[src/rtl/seq_bool_waveform_pipe.sv]
// seq_bool_waveform_pipe
// Per-bit sequential boolean function of an NBITS-wide input. The function is
// one of invert, pass, rise, fall, change or toggle. The result is delayed
// through a DEPTH-stage register pipeline that stalls as a whole when en is low.
// f_valid rises once DEPTH enabled edges have passed since reset, which is when
// f first carries a result computed from a real captured sample.
module seq_bool_waveform_pipe #(
  parameter int NBITS = 8,
  parameter int DEPTH = 1
) (
  input  logic             clk,
  input  logic             reset_n,
  input  logic             en,
  input  logic [2:0]       mode,
  input  logic [NBITS-1:0] a,
  output logic [NBITS-1:0] f,
  output logic             f_valid
);

  localparam int CW = $clog2(DEPTH + 1);

  localparam logic [2:0] MODE_INV    = 3'd0;
  localparam logic [2:0] MODE_PASS   = 3'd1;
  localparam logic [2:0] MODE_RISE   = 3'd2;
  localparam logic [2:0] MODE_FALL   = 3'd3;
  localparam logic [2:0] MODE_CHANGE = 3'd4;
  localparam logic [2:0] MODE_TOGGLE = 3'd5;

  logic [NBITS-1:0] stage_p [DEPTH];
  logic [NBITS-1:0] a_prev;
  logic [NBITS-1:0] tgl;
  logic [CW-1:0]    fill_cnt;
  logic [NBITS-1:0] g;
  logic [NBITS-1:0] tgl_next;

  // Function of the current sample. Edge modes compare against the previous
  // captured a, which is tracked in every mode.
  always_comb begin
    g        = '0;
    tgl_next = tgl ^ a;
    case (mode)
      MODE_INV:    g = ~a;
      MODE_PASS:   g = a;
      MODE_RISE:   g = a & ~a_prev;
      MODE_FALL:   g = ~a & a_prev;
      MODE_CHANGE: g = a ^ a_prev;
      MODE_TOGGLE: g = tgl_next;
      default:     g = '0;
    endcase
  end

  // Capture, shift and fill tracking. Reset clears everything and beats en.
  // en=0 freezes all state.
  always_ff @(posedge clk) begin
    if (!reset_n) begin
      for (int k = 0; k < DEPTH; k++) begin
        stage_p[k] <= '0;
      end
      a_prev   <= '0;
      tgl      <= '0;
      fill_cnt <= '0;
    end else if (en) begin
      // stage 1: capture the function result
      stage_p[0] <= g;
      // stages 2..DEPTH: shift toward f
      for (int k = 1; k < DEPTH; k++) begin
        stage_p[k] <= stage_p[k-1];
      end
      a_prev <= a;
      if (mode == MODE_TOGGLE) begin
        tgl <= tgl_next;
      end
      if (fill_cnt != CW'(DEPTH)) begin
        fill_cnt <= fill_cnt + CW'(1);
      end
    end
  end

  assign f       = stage_p[DEPTH-1];
  assign f_valid = (fill_cnt == CW'(DEPTH));

endmodule

[config.mk]
export PLATFORM = ihp-sg13g2
export DESIGN_NAME = seq_bool_waveform_pipe
export DESIGN_NICKNAME = d
export VERILOG_FILES = /design/src/rtl/seq_bool_waveform_pipe.sv
export SDC_FILE = /design/constraint.sdc
export NUM_CORES = 1
export LEC_CHECK = 0
export BUFFER_PORTS_ARGS = -buffer_cell sg13g2_buf_4
export CORE_MARGIN = 17
export CORE_UTILIZATION = 55
export DETAILED_ROUTE_END_ITERATION = 8
export HOLD_SLACK_MARGIN = 0.15
export PLACE_DENSITY = 0.79
export SYNTH_ARGS = -nofsm -noshare
export SYNTH_HDL_FRONTEND = slang
export SYNTH_SLANG_ARGS = --single-unit
[constraint.sdc]
create_clock -name clk -period 1.3 [get_ports clk]
set_clock_uncertainty 0.05 [all_clocks]
set_input_delay 0 -clock clk [delete_from_list [all_inputs] [get_ports clk]]
set_output_delay 0 -clock clk [all_outputs]
set_load 0.01 [all_outputs]
[ihp-sg13g2_excerpts/config.mk]
# Some lines of ihp-sg13g2/config.mk
# A value set with ?= is a default, which the design's own settings replace.
export DONT_USE_CELLS += \
sg13g2_lgcp_1 \
sg13g2_sighold \
sg13g2_slgcp_1 \
sg13g2_dfrbp_2
export CORE_MARGIN ?= 17.5
export PLACE_DENSITY ?= 0.65
export MIN_ROUTING_LAYER    ?= Metal2
export MAX_ROUTING_LAYER    ?= Metal5
[ihp-sg13g2_excerpts/tech.lef]
# Some lines of ihp-sg13g2/lef/sg13g2_tech.lef
LAYER Metal1
  TYPE ROUTING ;
  DIRECTION HORIZONTAL ;
  PITCH 0.42 ;
  WIDTH 0.16 ;
END Metal1
LAYER Metal2
  TYPE ROUTING ;
  DIRECTION VERTICAL ;
  PITCH 0.48 ;
  WIDTH 0.20 ;
END Metal2
LAYER Metal3
  TYPE ROUTING ;
  DIRECTION HORIZONTAL ;
  PITCH 0.42 ;
  WIDTH 0.20 ;
END Metal3
LAYER Metal4
  TYPE ROUTING ;
  DIRECTION VERTICAL ;
  PITCH 0.48 ;
  WIDTH 0.20 ;
END Metal4
LAYER Metal5
  TYPE ROUTING ;
  DIRECTION HORIZONTAL ;
  PITCH 0.42 ;
  WIDTH 0.20 ;
END Metal5
# Some lines of ihp-sg13g2/lef/sg13g2_stdcell.lef
SITE CoreSite
  CLASS CORE ;
  SIZE 0.48 BY 3.78 ;
END CoreSite
[ihp-sg13g2_excerpts/setRC.tcl]
# Some lines of ihp-sg13g2/setRC.tcl
# Resistance in kohm and capacitance in pF, per um of wire. Final timing uses extracted values instead.
set_layer_rc -layer Metal2 -resistance 2.53519E-03 -capacitance 1.69121E-04
set_layer_rc -layer Metal3 -resistance 1.54329E-03 -capacitance 1.82832E-04
set_layer_rc -layer Metal4 -resistance 6.31424E-04 -capacitance 1.66454E-04
set_layer_rc -layer Metal5 -resistance 6.84051E-04 -capacitance 8.57431E-05
set_wire_rc -signal -resistance 2.07259E-03 -capacitance 1.73072E-04
set_wire_rc -clock -resistance 2.48603E-03 -capacitance 1.44812E-04
[ihp-sg13g2_excerpts/cells.lib]
/* Excerpt of the cell library that the flow read, with its values unchanged. It holds, for a
   selection of cell families, the type with the most total area after synthesis of the first run.
   It also covers part of the worst setup path after synthesis of the first run. Some of that path's
   arcs have their delay table, in full. Everything else is left out. */
/* ihp-sg13g2/lib/sg13g2_stdcell_typ_1p20V_25C.lib */
library (sg13g2_stdcell_typ_1p20V_25C) {
  delay_model : table_lookup;
  capacitive_load_unit (1,pf);
  leakage_power_unit : "1pW";
  time_unit : "1ns";
  voltage_unit : "1V";
  nom_temperature : 25;
  nom_voltage : 1.2;
  operating_conditions (sg13g2_stdcell_typ_1p20V_25C) {
    process : 1;
    temperature : 25;
    voltage : 1.2;
  }
  lu_table_template (TIMING_DELAY_7x7ds1) {
    variable_1 : input_net_transition;
    variable_2 : total_output_net_capacitance;
  }
  cell (sg13g2_a221oi_1) {
    area : 14.5152;
    cell_leakage_power : 157.856;
    pin (Y) {
      direction : "output";
      function : "!((A1*A2)+(B1*B2)+C1)";
    }
    pin (A1) {
      direction : "input";
      capacitance : 0.00296655;
    }
    pin (A2) {
      direction : "input";
      capacitance : 0.00300247;
    }
    pin (B1) {
      direction : "input";
      capacitance : 0.00292453;
    }
    pin (B2) {
      direction : "input";
      capacitance : 0.00302059;
    }
    pin (C1) {
      direction : "input";
      capacitance : 0.0028559;
    }
  }
  cell (sg13g2_and2_1) {
    area : 9.072;
    cell_leakage_power : 137.61;
    pin (X) {
      direction : "output";
      function : "(A*B)";
    }
    pin (A) {
      direction : "input";
      capacitance : 0.00254256;
    }
    pin (B) {
      direction : "input";
      capacitance : 0.00253612;
    }
  }
  cell (sg13g2_buf_8) {
    area : 23.5872;
    pin (X) {
      direction : "output";
      function : "A";
      timing () {
        related_pin : "A";
        timing_sense : positive_unate;
        timing_type : combinational;
        cell_rise (TIMING_DELAY_7x7ds1) {
          index_1 ("0.0186, 0.0966, 0.174, 0.3294, 0.6408, 1.263, 2.5074");
          index_2 ("0.001, 0.1872, 0.312, 0.5184, 0.864, 1.44, 2.4");
          values ( \
            "0.0558704, 0.128711, 0.172578, 0.244419, 0.365035, 0.565099, 0.898737", \
            "0.0936785, 0.167695, 0.211413, 0.283443, 0.403843, 0.604508, 0.938082", \
            "0.118276, 0.194256, 0.23788, 0.309986, 0.430223, 0.630608, 0.964049", \
            "0.153844, 0.234287, 0.277558, 0.348997, 0.468887, 0.668695, 1.00243", \
            "0.202884, 0.292883, 0.335451, 0.406911, 0.526009, 0.725633, 1.05896", \
            "0.269509, 0.377137, 0.419155, 0.489546, 0.608051, 0.806617, 1.13888", \
            "0.359444, 0.487487, 0.536873, 0.606497, 0.725066, 0.923544, 1.25452" \
          );
        }
      }
    }
    pin (A) {
      direction : "input";
      capacitance : 0.00856578;
    }
  }
  cell (sg13g2_dfrbpq_1) {
    area : 48.9888;
    cell_leakage_power : 510.516;
    pin (Q) {
      direction : "output";
      function : "IQ";
    }
    pin (CLK) {
      direction : "input";
      capacitance : 0.00276968;
    }
    pin (D) {
      direction : "input";
      capacitance : 0.00141962;
    }
    pin (RESET_B) {
      direction : "input";
      capacitance : 0.00508666;
    }
    ff (IQ,IQN) {
      clear : "RESET_B'";
      clocked_on : "CLK";
      next_state : "D";
    }
  }
  cell (sg13g2_mux2_1) {
    area : 18.144;
    cell_leakage_power : 246.339;
    pin (X) {
      direction : "output";
      function : "(!S*A0)+(S*A1)";
    }
    pin (A0) {
      direction : "input";
      capacitance : 0.00278055;
    }
    pin (A1) {
      direction : "input";
      capacitance : 0.00288461;
    }
    pin (S) {
      direction : "input";
      capacitance : 0.00505031;
    }
  }
  cell (sg13g2_o21ai_1) {
    area : 9.072;
    pin (Y) {
      direction : "output";
      function : "!((A1+A2)*B1)";
      timing () {
        related_pin : "A2";
        timing_sense : negative_unate;
        timing_type : combinational;
        cell_rise (TIMING_DELAY_7x7ds1) {
          index_1 ("0.0186, 0.0966, 0.174, 0.3294, 0.6408, 1.263, 2.5074");
          index_2 ("0.001, 0.0234, 0.039, 0.0648, 0.108, 0.18, 0.3");
          values ( \
            "0.0584838, 0.216364, 0.323736, 0.501108, 0.797254, 1.29094, 2.11355", \
            "0.0878974, 0.251992, 0.359716, 0.537206, 0.834034, 1.32767, 2.1505", \
            "0.108542, 0.286795, 0.394957, 0.572486, 0.869307, 1.3633, 2.186", \
            "0.138326, 0.351492, 0.466028, 0.646014, 0.942668, 1.43697, 2.25916", \
            "0.182284, 0.454787, 0.590403, 0.787454, 1.09313, 1.58775, 2.4096", \
            "0.246029, 0.602823, 0.773941, 1.01491, 1.36082, 1.8818, 2.7062", \
            "0.341258, 0.812032, 1.03885, 1.34698, 1.78162, 2.39048, 3.28783" \
          );
        }
      }
    }
    pin (A1) {
      direction : "input";
      capacitance : 0.00337155;
    }
    pin (A2) {
      direction : "input";
      capacitance : 0.0033406;
    }
    pin (B1) {
      direction : "input";
      capacitance : 0.00320963;
    }
  }
}
Cells and area after synthesis of the first run, for the excerpt's cell types
Instances and area: dfrbpq_1 (count 25, area 1224.7 µm²); a221oi_1 (count 16, area 232.2 µm²); and2_1 (count 18, area 163.3 µm²); mux2_1 (count 8, area 145.2 µm²); o21ai_1 (count 10, area 90.7 µm²); buf_8 (count 1, area 23.6 µm²); other types (16) (count 83, area 751.2 µm²); total (count 161, area 2630.9 µm²).

Slew, load and delay along the worst setup path after synthesis of the first run
No wires, ideal clock.

Kind: input-to-reg. Input arrival: 0.0000 ns.

Arcs: buf_8 (pins A to X, edges rise to rise, input slew 0.0000 ns, fanout 6, load capacitance 0.0267 pF, arc delay 0.0569 ns, arrival at the output 0.0569 ns); xor2_1 (pins B to X, edges rise to rise, input slew 0.0260 ns, fanout 8, load capacitance 0.0235 pF, arc delay 0.2072 ns, arrival at the output 0.2641 ns); a221oi_1 (pins A1 to Y, edges rise to fall, input slew 0.2199 ns, fanout 1, load capacitance 0.0022 pF, arc delay 0.1292 ns, arrival at the output 0.3933 ns); nand2b_1 (pins A_N to Y, edges fall to fall, input slew 0.0982 ns, fanout 1, load capacitance 0.0032 pF, arc delay 0.1046 ns, arrival at the output 0.4979 ns); o21ai_1 (pins A2 to Y, edges fall to rise, input slew 0.0454 ns, fanout 1, load capacitance 0.0014 pF, arc delay 0.0715 ns, arrival at the output 0.5694 ns).

Data arrival time: 0.5694 ns. Data required time: 1.1227 ns. Path slack: 0.5533 ns.

==> reports/results.tsv, run 1 <==
metric	value	unit
FP Rows	17	
reg2reg start	a_prev[2]	
Worst EP arrival	1.24	ns
drt via density	5.93	
port buffer count	22	
Max VDD drop	4.08	mV
CP required	1.32	ns
final hold slack	0.249	ns
initial core utilization	0.596	
Distinct cells, synth	22	
first-iteration detailed-routing DRC count	109	
highest clock rate	820	MHz
Yosys reg bits	25	
chip height	103	µm
Syn-to-layout area delta	28.1	%
final setup vio count	0	
Clock Power Share	0.162	
H-tree depth	2	
non-filler cells, final	227	
synthesized cell area	2630	µm²
share of layout cells above drive strength 1	0.132	
vias in the first global route	1299	
Resize count post-CTS	0	
leak pwr	89.2	nW
CP endpoint kind	register	
first-pass GRT wire length	8340	µm
core area	4410	µm²
minimum clock period	1.22	ns
clk sinks	25	
clk slew on worst S/H paths	0.07	ns
pin count of the biggest net entering global routing	9	
internal cell power	1.27	mW
final period utilization	0.938	
Net Sw Power	0.283	mW
DR WL/cell	22.7	µm
Gate power share	0.138	
post-placement cell count	206	
max-fanout violation count	0	
critical path launch point type	input port	
Final TNS setup	0	ns
DRT Pass-1 Iters	4	
crit path max fanout	8	
Final Max Tran Viols	0	
total CTS buffers	5	
Syn Area/Cell	16.3	µm²
Synth Instances	161	
status	finished, final reports clean	
CTS tree	done	
Final nets	240	
DP HPWL	3770	µm
maximum clock insertion buffer count	2	
Power Density	460	nW/µm²
TAP cells	0	
Routed WL	5140	µm
hold depth	2	
sequential share of power	0.701	
Final Hold Fails	0	
ANT cells	0	
die width	103	µm
DIE AREA	10600	µm²
Root Driver	buf_2	
DR vias	1345	
max cap viols	0	
Total GRT Usage	0.0712	
Seq/Total Area, Yosys	0.466	
Routed Antenna Nets	0	
Tightest Hold Check Type	register to register	
r2r setup slk	0.38	ns
Worst Hold Path EP	stage_p[0][5]	
drt drc	0	
Fillers	182	
total grt overflow	0	
# IOs	23	
Yosys Warn Count	1	
worst slew pin tran	0.496	ns
RSZ-0062 raised after global routing	no	
worst reg2reg path depth	3	
Reg2Reg Capture Point	a_prev[2]	
crit path kind	input port to register	
GP Congestion	0.452	
Net Sw Frac	0.183	
Min-Delay Startpoint	stage_p[0][5]	
Max-Slew Margin vs Limit	0.802	
insertion delay to the later sink of the worst-skew pair	0.20	ns
initial antenna violation count	0	
==> cells by family (layout without fill, tap and decap cells) <==
group / after synthesis / count (layout) / share of synthesized area
AO/OA/AOI/OAI: 35 / 35 / 0.167
XOR/XNOR: 9 / 9 / 0.0497
buffers and inverters: 20 / 62 / 0.0566
flip-flops: 25 / 25 / 0.466
multiplexers: 8 / 8 / 0.0552
other: 1 / 25 / 0.00276
AND/OR/NAND/NOR: 63 / 63 / 0.203
==> per-layer routing <==
layer / wire, µm / part of all wire / GRT usage
Metal5: 2 / 0.00039 / 0
Metal4: 445 / 0.087 / 0.00549
Metal3: 2080 / 0.41 / 0.0975
Metal2: 2610 / 0.51 / 0.196
==> timing repair <==
| item | in CTS | in global routing |
|---|---|---|
| hold buffers | 13 | 0 |
| setup buffers | 0 | 0 |
| setup endpoints to repair | 0 | 0 |
| endpoints found under the hold margin | 25 | 0 |
==> worst max-delay path: stages <==
cell	delay [ns]
dlygate4sd3_1	0.37
buf_4	0.10
o21ai_1	0.41
a221oi_1	0.24
o21ai_1	0.13
==> worst max-delay path by stage <==
| stage | from | endpoint | depth (start not counted) |
|---|---|---|---|
| 2_1_floorplan | mode[1] | stage_p[0][0] | 5 |
| 3_3_place_gp | mode[0] | stage_p[0][0] | 6 |
| 3_5_place_dp | mode[2] | stage_p[0][0] | 6 |
| 4_1_cts | en | a_prev[2] | 6 |
| 5_1_grt | mode[0] | stage_p[0][0] | 5 |
| 6_report | mode[0] | stage_p[0][0] | 5 |
==> cell type report <==
cell class	count	area [µm²]	share of cell area
Inverter	10	54.4	0.0162
Clock buffer	5	45.4	0.0135
Multi-Input combinational cell	115	1250	0.371
Clock inverter	3	16.3	0.00485
Timing Repair Buffer	44	597	0.177
Sequential cell	25	1220	0.363
Tie cell	25	181	0.0539
==> per-stage QoR <==
stage | setup slack, ns | area (µm²) | util | total power, mW
2_1_floorplan | 0.553 | 2810 | - | 1.22
3_3_place_gp | 0.310 | 3100 | 0.702 | 1.29
3_5_place_dp | 0.280 | 3100 | 0.702 | 1.29
4_1_cts | 0.114 | 3370 | 0.764 | 1.55
5_1_grt | 0.0211 | 3370 | 0.764 | 1.61
6_report | 0.0807 | 3370 | 0.764 | 1.55
==> power groups by stage <==
stage	logic, mW	clock network, mW	registers, mW
after detailed placement	0.185	0	1.11
after CTS	0.211	0.252	1.09
after global routing	0.234	0.290	1.08
after global placement	0.182	0	1.11
final	0.213	0.250	1.09
after floorplan	0.113	0	1.11
==> cells in the mapped netlist, drive strengths merged <==
cell	count	area share
nand3	8	0.028
xnor2	8	0.044
dfrbpq	25	0.47
nor2	9	0.026
tiehi	1	0.0028
buf	10	0.036
a221oi	16	0.088
nand2b	8	0.028
inv	10	0.021
nor2b	2	0.0083
a21o	8	0.039
xor2	1	0.0055
nand2	17	0.047
nand3b	1	0.0048
o21ai	10	0.034
mux2	8	0.055
a21oi	1	0.0055
and2	18	0.062
==> cell usage in the layout (no fill, tap or decap), types with 5 or more instances in the layout <==
master | netlist | routed
xnor2_1 | 8 | 8
o21ai_1 | 10 | 10
buf_2 | 3 | 5
mux2_1 | 8 | 8
buf_1 | 6 | 9
buf_4 | 0 | 22
a221oi_1 | 16 | 16
a21o_1 | 8 | 8
nand2_1 | 17 | 17
and2_1 | 18 | 18
nand3_1 | 8 | 8
nor2_1 | 8 | 8
tiehi | 1 | 25
dfrbpq_1 | 25 | 25
dlygate4sd3_1 | 0 | 13
nand2b_1 | 8 | 8
inv_1 | 10 | 13
==> flip-flops by register name, summed over array words and instances (netlist names) <==
name     count
a_prev       8
f_valid      1
stage_p      8
tgl          8
Note: power is estimated with default switching activity, not from simulation.
==> run 2: changes to the inputs <==
==> constraint.sdc (replaced) <==
create_clock -name clk -period 1.31 [get_ports clk]
set_clock_uncertainty 0.05 [all_clocks]
set_input_delay 0 -clock clk [delete_from_list [all_inputs] [get_ports clk]]
set_output_delay 0 -clock clk [all_outputs]
set_load 0.01 [all_outputs]
==> run 2 against run 1 <==
  * Global-route usage rose by 0.16 points
  * Setup slack worse by 0.060 ns
  * Non-clock buffer count up 3
  * Sequential power about the same
  * Routed wire length up 0.17%
  * Register-to-register slack lost 0.04 ns
  * Via count is 2.5% lower
  * First-iteration DRC count rose by 53%
  * Combinational power about the same
  * Sequential cell count is the same
  * Largest cell class unchanged
  * Largest power group unchanged
==> reports/results.tsv, run 2 (synthesis results as in run 1) <==
metric	value	unit
status	finished, final reports clean	
Final TNS setup	0	ns
total grt overflow	0	
Post-CTS Repair Setup Buffers	0	
share of layout cells above drive strength 1	0.135	
vias in the first global route	1348	
critical path launch point type	input port	
drt via density	5.70	
DRT Pass-1 Iters	4	
Design Power	1.54	mW
Metal2 Resource Use GR	0.198	
# IOs	23	
Top Usage Layer GRT	Metal2	
worst slew pin tran	0.430	ns
Final Util	0.771	
DP HPWL	3750	µm
Final nets	243	
port buffer count	22	
crit path max fanout	8	
maximum clock insertion buffer count	2	
core area	4410	µm²
drt drc	0	
final setup vio count	0	
pin count of the biggest net entering global routing	9	
max cap viols	0	
Final Hold Fails	0	
total CTS buffers	5	
minimum clock period	1.29	ns
CP endpoint kind	register	
clk slew on worst S/H paths	0.08	ns
initial core utilization	0.596	
first-iteration detailed-routing DRC count	167	
leak pwr	85.5	nW
initial antenna violation count	0	
TAP cells	0	
CTS tree	done	
Final Max Tran Viols	0	
max-fanout violation count	0	
Largest regs	a_prev (8), stage_p (8), tgl (8)	
CP required	1.37	ns
Fillers	188	
Metal4 Usage GRT	0	
ANT cells	0	
most frequent cells in the layout	25 x dfrbpq_1, 25 x tiehi, 22 x buf_4	
placed standard-cell area	3110	µm²
DIE AREA	10600	µm²
Routed WL	5150	µm
DR WL/cell	22.4	µm
final period utilization	0.985	
first-pass GRT wire length	8450	µm
Worst EP arrival	1.35	ns
FP Rows	17	
crit path kind	input port to register	
H-tree depth	2	
insertion delay to the later sink of the worst-skew pair	0.21	ns
GP Congestion	0.451	
clk sinks	25	
Power Density	452	nW/µm²
final hold slack	0.165	ns
Max-Slew Margin vs Limit	0.829	
Root Driver	buf_2	
chip height	103	µm
fin area	3400	µm²
die width	103	µm
highest clock rate	775	MHz
Tightest Hold Check Type	input port to register	
DR vias	1312	
Syn-to-layout area delta	29.3	%
Total GRT Usage	0.0727	
Routed Antenna Nets	0	
GR Util Metal3	0.105	
RSZ-0062 raised after global routing	no	
Max VDD drop	3.78	mV
==> run 2: final timing paths <==
path                 startpoint             to  slack [ns]  cells after the start
setup / recovery             en         tgl[5]        0.02                      7
hold / removal          mode[1]  stage_p[0][0]        0.16                      5
setup reg to reg         tgl[5]         tgl[5]        0.34                      3
hold reg to reg   stage_p[0][2]  stage_p[0][2]        0.25                      2
==> run 2: worst max-delay path, stage by stage <==
cell and delay, ns:
dlygate4sd3_1 0.35, buf_4 0.12, and2_2 0.17, nand3_1 0.13
xnor2_1 0.12, and2_1 0.08, dlygate4sd3_1 0.37
==> run 2: final cells by class <==
| type | instances | area, µm² | share of cell area |
|---|---|---|---|
| tie cells | 25 | 181 | 0.0533 |
| clock inverters | 3 | 16.3 | 0.00480 |
| clock buffers | 5 | 45.4 | 0.0133 |
| multi-input cells | 115 | 1250 | 0.368 |
| inverters | 10 | 54.4 | 0.0160 |
| repair buffers | 47 | 628 | 0.185 |
| flip-flops and latches | 25 | 1220 | 0.360 |
==> run 2: what timing repair did <==
item                       in CTS  in global routing
resized for setup               0                  1
setup endpoints to repair       0                  3
hold endpoints to repair       25                  8
hold buffers                   14                  1
==> run 2: routing by layer <==
layer   up-vias  wire (µm)
Metal5        -          0
Metal4        0        276
Metal3       47       2160
Metal2      581       2720
Metal1      684          -
==> run 2: per-stage QoR <==
stage / std cells / worst slack, ns
6_report: 230 / 0.0203
5_1_grt: 230 / 0.00316
4_1_cts: 230 / 0.0285
3_5_place_dp: 208 / 0.305
3_3_place_gp: 208 / 0.335
2_1_floorplan: 185 / 0.563
==> run 2: where the power goes <==
group / switching, mW / internal (mW) / total (mW)
clock network: 0.162 / 0.0836 / 0.245
registers: 0.0155 / 1.06 / 1.08
logic: 0.100 / 0.113 / 0.213
